<file path="src/rtl/serial_subtractor.sv">
// Bit-serial WIDTH-bit subtractor: DIFF = A - B - BIN, one bit per clock, LSB first.
// Optional signed-overflow flag enabled by defining SERIAL_SUBTRACTOR_SIGNED_EN.
module serial_subtractor #(
    parameter int WIDTH = 8
) (
    input  logic             CLK,
    input  logic             RST_N,
    input  logic             START,
    input  logic [WIDTH-1:0] A,
    input  logic [WIDTH-1:0] B,
    input  logic             BIN,
    output logic             BUSY,
    output logic             DONE,
    output logic [WIDTH-1:0] DIFF,
    output logic             BOUT,
    output logic             OVF
);
    localparam int CW = (WIDTH > 2) ? $clog2(WIDTH) : 1;

    typedef enum logic [1:0] {IDLE, RUN, FIN} state_t;

    state_t           r_state, w_next;
    logic [WIDTH-1:0] r_sa, r_sb, r_sd, r_diff;
    logic [CW-1:0]    r_cnt;
    logic             r_br, r_bout;

    logic w_a, w_b, w_d, w_bo, w_last, w_accept, w_run;

    // one full-subtractor cell, time-shared over every bit position
    assign w_a      = r_sa[0];
    assign w_b      = r_sb[0];
    assign w_d      = w_a ^ w_b ^ r_br;
    assign w_bo     = (~w_a & w_b) | (~(w_a ^ w_b) & r_br);
    assign w_run    = (r_state == RUN);
    assign w_last   = w_run && (r_cnt == CW'(WIDTH-1));
    assign w_accept = START && (r_state != RUN);

    always_ff @(posedge CLK or negedge RST_N) begin
        if (!RST_N) r_state <= IDLE;
        else        r_state <= w_next;
    end

    always_comb begin
        w_next = r_state;
        case (r_state)
            IDLE:    if (START) w_next = RUN;
            RUN:     if (w_last) w_next = FIN;
            FIN:     w_next = START ? RUN : IDLE;
            default: w_next = IDLE;
        endcase
    end

    always_ff @(posedge CLK or negedge RST_N) begin
        if (!RST_N) begin
            r_sa   <= '0;
            r_sb   <= '0;
            r_sd   <= '0;
            r_br   <= 1'b0;
            r_cnt  <= '0;
            r_diff <= '0;
            r_bout <= 1'b0;
        end else if (w_accept) begin
            r_sa  <= A;
            r_sb  <= B;
            r_br  <= BIN;
            r_cnt <= '0;
        end else if (w_run) begin
            r_sa  <= r_sa >> 1;
            r_sb  <= r_sb >> 1;
            r_sd  <= {w_d, r_sd[WIDTH-1:1]};
            r_br  <= w_bo;
            r_cnt <= r_cnt + CW'(1);
            if (w_last) begin
                r_diff <= {w_d, r_sd[WIDTH-1:1]};
                r_bout <= w_bo;
            end
        end
    end

`ifdef SERIAL_SUBTRACTOR_SIGNED_EN
    logic r_ovf;

    // on the last step w_a/w_b are the operand sign bits and w_d the result sign
    always_ff @(posedge CLK or negedge RST_N) begin
        if (!RST_N)      r_ovf <= 1'b0;
        else if (w_last) r_ovf <= (w_a ^ w_b) & (w_a ^ w_d);
    end

    assign OVF = r_ovf;
`else
    assign OVF = 1'b0;
`endif

    assign BUSY = w_run;
    assign DONE = (r_state == FIN);
    assign DIFF = r_diff;
    assign BOUT = r_bout;
endmodule
</file>
<file path="config.mk">
export PLATFORM = ihp-sg13g2
export DESIGN_NAME = serial_subtractor
export DESIGN_NICKNAME = d
export VERILOG_FILES = /design/src/rtl/serial_subtractor.sv
export SDC_FILE = /design/constraint.sdc
export NUM_CORES = 1
export LEC_CHECK = 0
export BUFFER_PORTS_ARGS = -buffer_cell sg13g2_buf_4
export CAP_MARGIN = 20
export CORE_MARGIN = 20
export CORE_UTILIZATION = 55
export CTS_CLUSTER_DIAMETER = 50
export CTS_CLUSTER_SIZE = 6
export DETAILED_ROUTE_END_ITERATION = 10
export PLACE_DENSITY = 0.82
export RECOVER_POWER = 100
export SLEW_MARGIN = 20
export SYNTH_ARGS = -nofsm -noshare
export SYNTH_HDL_FRONTEND = slang
export SYNTH_SLANG_ARGS = --single-unit
</file>
<file path="constraint.sdc">
create_clock -name CLK -period 0.95 [get_ports CLK]
set_input_delay 0 -clock CLK [delete_from_list [all_inputs] [get_ports CLK]]
set_output_delay 0 -clock CLK [all_outputs]
set_load 0.05 [all_outputs]
</file>
==> out/results.ini, run 1 <==
[run_status]
status=finished clean

[sta]
fmax_mhz=1130
slew_viol_final=0
finalCriticalPeriod_ps=882
max_slew_margin=0.909
timing.final.crit_share=0.928
tns_ps=0
rsz0062_at_grt=no
tightest_slew_ps=229
setup_viol=0
drv_fanout=0
hold_viol_final=0
finClkSkew_ps=4.52

[setup_path]
path_max_fanout=8
critPathRequiredTime_ps=1050
cpPeakStageDelay_ps=240
start_kind=flip-flop
cp_slowest_cell=dfrbpq_1
crit_chain=nand3_1, nor2_2, buf_8, mux2_1
worst-path-buf-inv=1
path_class=reg -> reg
crit_family=simple AND/OR/NAND/NOR gates
cp.arrival_ps=980
worstSetupEndpointType=flip-flop

[clocking]
cts_tree=done
clkSlewWorstSetupHoldPaths_ps=40
clock_latency_ps=220
cts_buffers=9
clock-sinks=38
clockRootBuffer=buf_4
htreeDepth=3
clk_path_buf_depth=2

[layout]
n_fill_cell=224
multi_input_area_mm2=0.00108
nets=238
drive_gt1_frac=0.161
mostFrequentLayoutCell=dfrbpq_1
layout.cells.non_filler=218
antenna_cells=0
regArea_mm2=0.00186
area_growth_pct=25.0
final_cell_mix=dfrbpq_1 (38), buf_1 (28), buf_4 (27), a21oi_1 (19), mux2_1 (19)

[floorplanning]
io_pins=32
dieArea_mm2=0.0133
die_h_um=115
rows=19
fp.coreArea_mm2=0.00538
start_util=0.578
taps=0
die_w_um=115

[synth]
syn_area_mm2=0.00311
syn_area_per_cell_um2=20.7
ys_seq_elements=38
synth_top_area_share=0.599
syn_inst=150
synthTopCellsByArea=dfrbpq_1 (60%), mux2_1 (11%), a21oi_1 (5.5%), nor2b_1 (4.7%), o21ai_1 (4.7%)
yosysTopAreaCell=dfrbpq_1
ys_seq_area_frac=0.599
synth_cell_types=21
yosysWarnings=1
synth_nets=170

[routing]
ant_nets=0
dr_wl_metal3_um=2060
drtIter0Drc=64
viasPerCell=5.59
routed_wl_um=4960
drt-metal2-wl_um=2850
via_count=1219
drt_first_pass_iters=4
drc_errors=0
wl_metal4_um=55
wl_per_cell_um=22.8

[global_routing]
grt_max_degree=9
grt_pass1_wl_um=7680
grt_usage=0.0545
grt_pass1_vias=1254
grt_overflow=0
antenna_found_initial=0

[placed_design]
port_buffers=30
dp.cells=190
dp_hpwl_um=3660
gp_congestion=0.524

[worst_hold_path]
hold_path_class=in -> reg

[power_and_ir_drop]
power_density_mw_per_mm2=1510
max-vdd-ir-drop_mv=8.39
p_leak_uw=0.125

[job]
maxCapViolCount=0

-- kinds of logic (layout without fill, tap and decap cells) --
kind of cell,count (synthesis),count (layout),share of synthesized area
compound gates,36,36,0.106
flops,38,38,0.599
xor+xnor,3,3,0.0140
mux,19,19,0.111
simple gates,42,42,0.116
other cells,1,1,0.00234
buf+inv,11,79,0.0514
-- where the power goes --
group	switching, uW	internal [uW]	total, uW
sequential	271	3150	3420
combinational	926	809	1730
clock	349	353	703
total	1550	4310	5860
-- worst reg2reg max path, stage delays in order (launching register included) --
cell      delay, ps
dfrbpq_1        240
nand3_1         130
nor2_2          130
buf_8           110
mux2_1          150
-- sequential cells by signal, indices dropped and copies added (netlist names) --
| name | flops |
|---|---|
| r_state | 2 |
| BOUT | 1 |
| r_sa | 8 |
| r_br | 1 |
| r_sd | 7 |
| DIFF | 8 |
| r_cnt | 3 |
| r_sb | 8 |
-- routing by layer --
layer,GRT usage,vias up,share of wire
Metal5,0,-,0
Metal4,0,0,0.011
Metal3,0.0837,12,0.41
Metal2,0.141,531,0.57
Metal1,-,676,-
-- synth_stat cells, drive strengths merged --
master,n
dfrbpq,38
a21oi,19
mux2,19
nand2,18
nor2b,16
o21ai,16
buf,10
nand2b,3
nand3b,2
nor2,2
xnor2,2
a21o,1
inv,1
nand3,1
tielo,1
xor2,1
-- metrics by stage --
stage               cell area, um^2  hold slack, ps  total power [uW]  setup slack [ps]   util
finish                         3890            24.6              5860              68.0  0.723
global route                   3890            13.4              6150              17.1  0.723
CTS                            3930           0.516              6010              8.13  0.730
detailed placement             3560             186              5270              75.5  0.661
global placement               3560             182              5200               125  0.661
floorplan                      3110            97.0              4810               181      -
-- worst paths after layout --
| check | slack, ps | cells after the start | end | startpoint |
|---|---|---|---|---|
| setup / recovery | 70 | 4 | DIFF[5] | r_cnt[0] |
| setup reg to reg | 70 | 4 | DIFF[5] | r_cnt[0] |
| min in group asynchronous | 470 | 2 | r_sb[1] | RST_N |
| max in group asynchronous | 110 | 4 | DIFF[4] | RST_N |
| hold / removal | 20 | 3 | r_sa[0] | A[0] |
| hold reg to reg | 290 | 2 | r_sb[2] | r_sb[3] |
-- final cells by class --
type,instances,share of cell area
flip-flops and latches,38,0.479
clock inverters,2,0.00280
repair buffers,67,0.202
tie cells,1,0.00187
clock buffers,9,0.0336
inverters,1,0.00280
multi-input cells,100,0.278
-- repair_timing --
action                     in CTS  in global routing
hold buffers                   14                  2
hold endpoints to repair       17                  2
resized for setup               0                  2
setup buffers                   0                  1
setup endpoints to repair       0                  6
No activity file was read; power rests on OpenSTA's default activity.
==> run 2: changes to the inputs <==
--- a/config.mk
+++ b/config.mk
@@ -5,7 +5,7 @@
 export SDC_FILE = /design/constraint.sdc
 export NUM_CORES = 1
 export LEC_CHECK = 0
-export BUFFER_PORTS_ARGS = -buffer_cell sg13g2_buf_4
+export BUFFER_PORTS_ARGS = -buffer_cell sg13g2_buf_2
 export CAP_MARGIN = 20
 export CORE_MARGIN = 20
 export CORE_UTILIZATION = 55
==> out/results.ini, run 2 (synthesis results as in run 1) <==
[floorplanning]
fp.coreArea_mm2=0.00538
die_w_um=115
taps=0
dieArea_mm2=0.0133
io_pins=32
rows=19
die_h_um=115
start_util=0.578

[clocking]
clkSlewWorstSetupHoldPaths_ps=40
clock-sinks=38
post-cts-setup-buffer-count=0
htreeDepth=3
clockRootBuffer=buf_4
cts_tree=done
clock_latency_ps=220
clk_path_buf_depth=2
cts_buffers=9

[layout]
final_util=0.690
area_growth_pct=19.4
drive_gt1_frac=0.160
final_cell_mix=dfrbpq_1 (38), buf_1 (27), buf_2 (20), a21oi_1 (19), mux2_1 (19)
nets=232
mostFrequentLayoutCell=dfrbpq_1
multi_input_area_mm2=0.00108
regArea_mm2=0.00186
n_fill_cell=249
antenna_cells=0

[global_routing]
grt_max_degree=9
antenna_found_initial=0
grt_usage=0.0571
grt_pass1_wl_um=7950
grt_pass1_vias=1270
grt_overflow=0

[worst_hold_path]
hold_depth=3
hold-path-endpoint=r_sa[5]
hp-start=A[5]
hold_path_class=in -> reg

[setup_path]
crit_start=r_cnt[0]
cp.arrival_ps=980
reg2regPathDepth=4
start_kind=flip-flop
path_class=reg -> reg
path_max_fanout=8
reg2reg_to=DIFF[6]
timing.rr.start=r_cnt[0]
r2r_slack_ps=70
critPathRequiredTime_ps=1050
worstSetupEndpointType=flip-flop

[job]
maxCapViolCount=0

[sta]
tightest_slew_ps=234
max_slew_margin=0.906
drv_fanout=0
setup_viol=0
slew_viol_final=0
tns_ps=0
finClkSkew_ps=6.41
finalCriticalPeriod_ps=884
hold_viol_final=0
timing.final.crit_share=0.930
rsz0062_at_grt=no
fmax_mhz=1130

[power_and_ir_drop]
p_leak_uw=0.129
power_density_mw_per_mm2=1570
p_int_uw=4290
p_sw_uw=1550
switching_share=0.266
max-vdd-ir-drop_mv=7.85
power_frac_comb=0.294
clockPowerShare=0.120
power_frac_seq=0.586

[routing]
viasPerCell=5.67
ant_nets=0
drtIter0Drc=29
drt_first_pass_iters=4
via_count=1201
drc_errors=0
routed_wl_um=5000
wl_per_cell_um=23.6

[placed_design]
port_buffers=30
dp_hpwl_um=3870
gp_congestion=0.519

[run_status]
status=finished clean

## run 2: cell types whose count changed in the layout (fill, tap and decap cells not counted), sizes merged
cell | previous run | this run
buf | 60 | 58
dlygate4sd3 | 16 | 12
## run 2: cell type report
class | instances | area share
repair buffers | 61 | 0.165
tie cells | 1 | 0.00196
inverters | 1 | 0.00293
flip-flops and latches | 38 | 0.501
clock buffers | 9 | 0.0352
multi-input cells | 100 | 0.291
clock inverters | 2 | 0.00293
## run 2: worst max path at each step
stage,endpoint,slack (ps)
floorplan,BOUT,180
global placement,DIFF[1],130
CTS,BUSY,2
detailed placement,DIFF[1],90
global route,BUSY,20
finish,DIFF[6],70
## run 2: power by group through the flow
stage               sequential (uW)  clock [uW]  combinational [uW]
floorplan                      3660           0                1150
global placement               3430           0                1660
detailed placement             3470           0                1710
CTS                            3440         726                1760
global route                   3490         786                1860
finish                         3420         704                1720
## run 2: stage by stage
stage          power (uW)  setup slack (ps)  area (um^2)  hold slack [ps]  std cells
2_1_floorplan        4810               181         3110             97.0        150
3_3_place_gp         5090               127         3380              180        189
3_5_place_dp         5170              87.8         3380              185        189
4_1_cts              5920              2.20         3730            0.925        212
5_1_grt              6140              22.3         3710             6.02        212
6_report             5840              66.1         3710             6.15        212
## run 2: critical path, cell delays in order (launching register included)
cell and delay (ps):
dfrbpq_1 240, nand3_1 150, nor2_2 110, buf_8 110, mux2_1 160
## run 2: repair_timing
action / in CTS / in global routing
pin swaps: 0 / 0
resized for setup: 1 / 2
setup endpoints to repair: 1 / 3
hold buffers: 12 / 0
endpoints found under the hold margin: 12 / 0
## run 2: per-layer routing
metal / GRT usage / wire (um)
Metal5: 0 / 0
Metal2: 0.147 / 2860
Metal3: 0.0888 / 2100
Metal4: 0 / 38
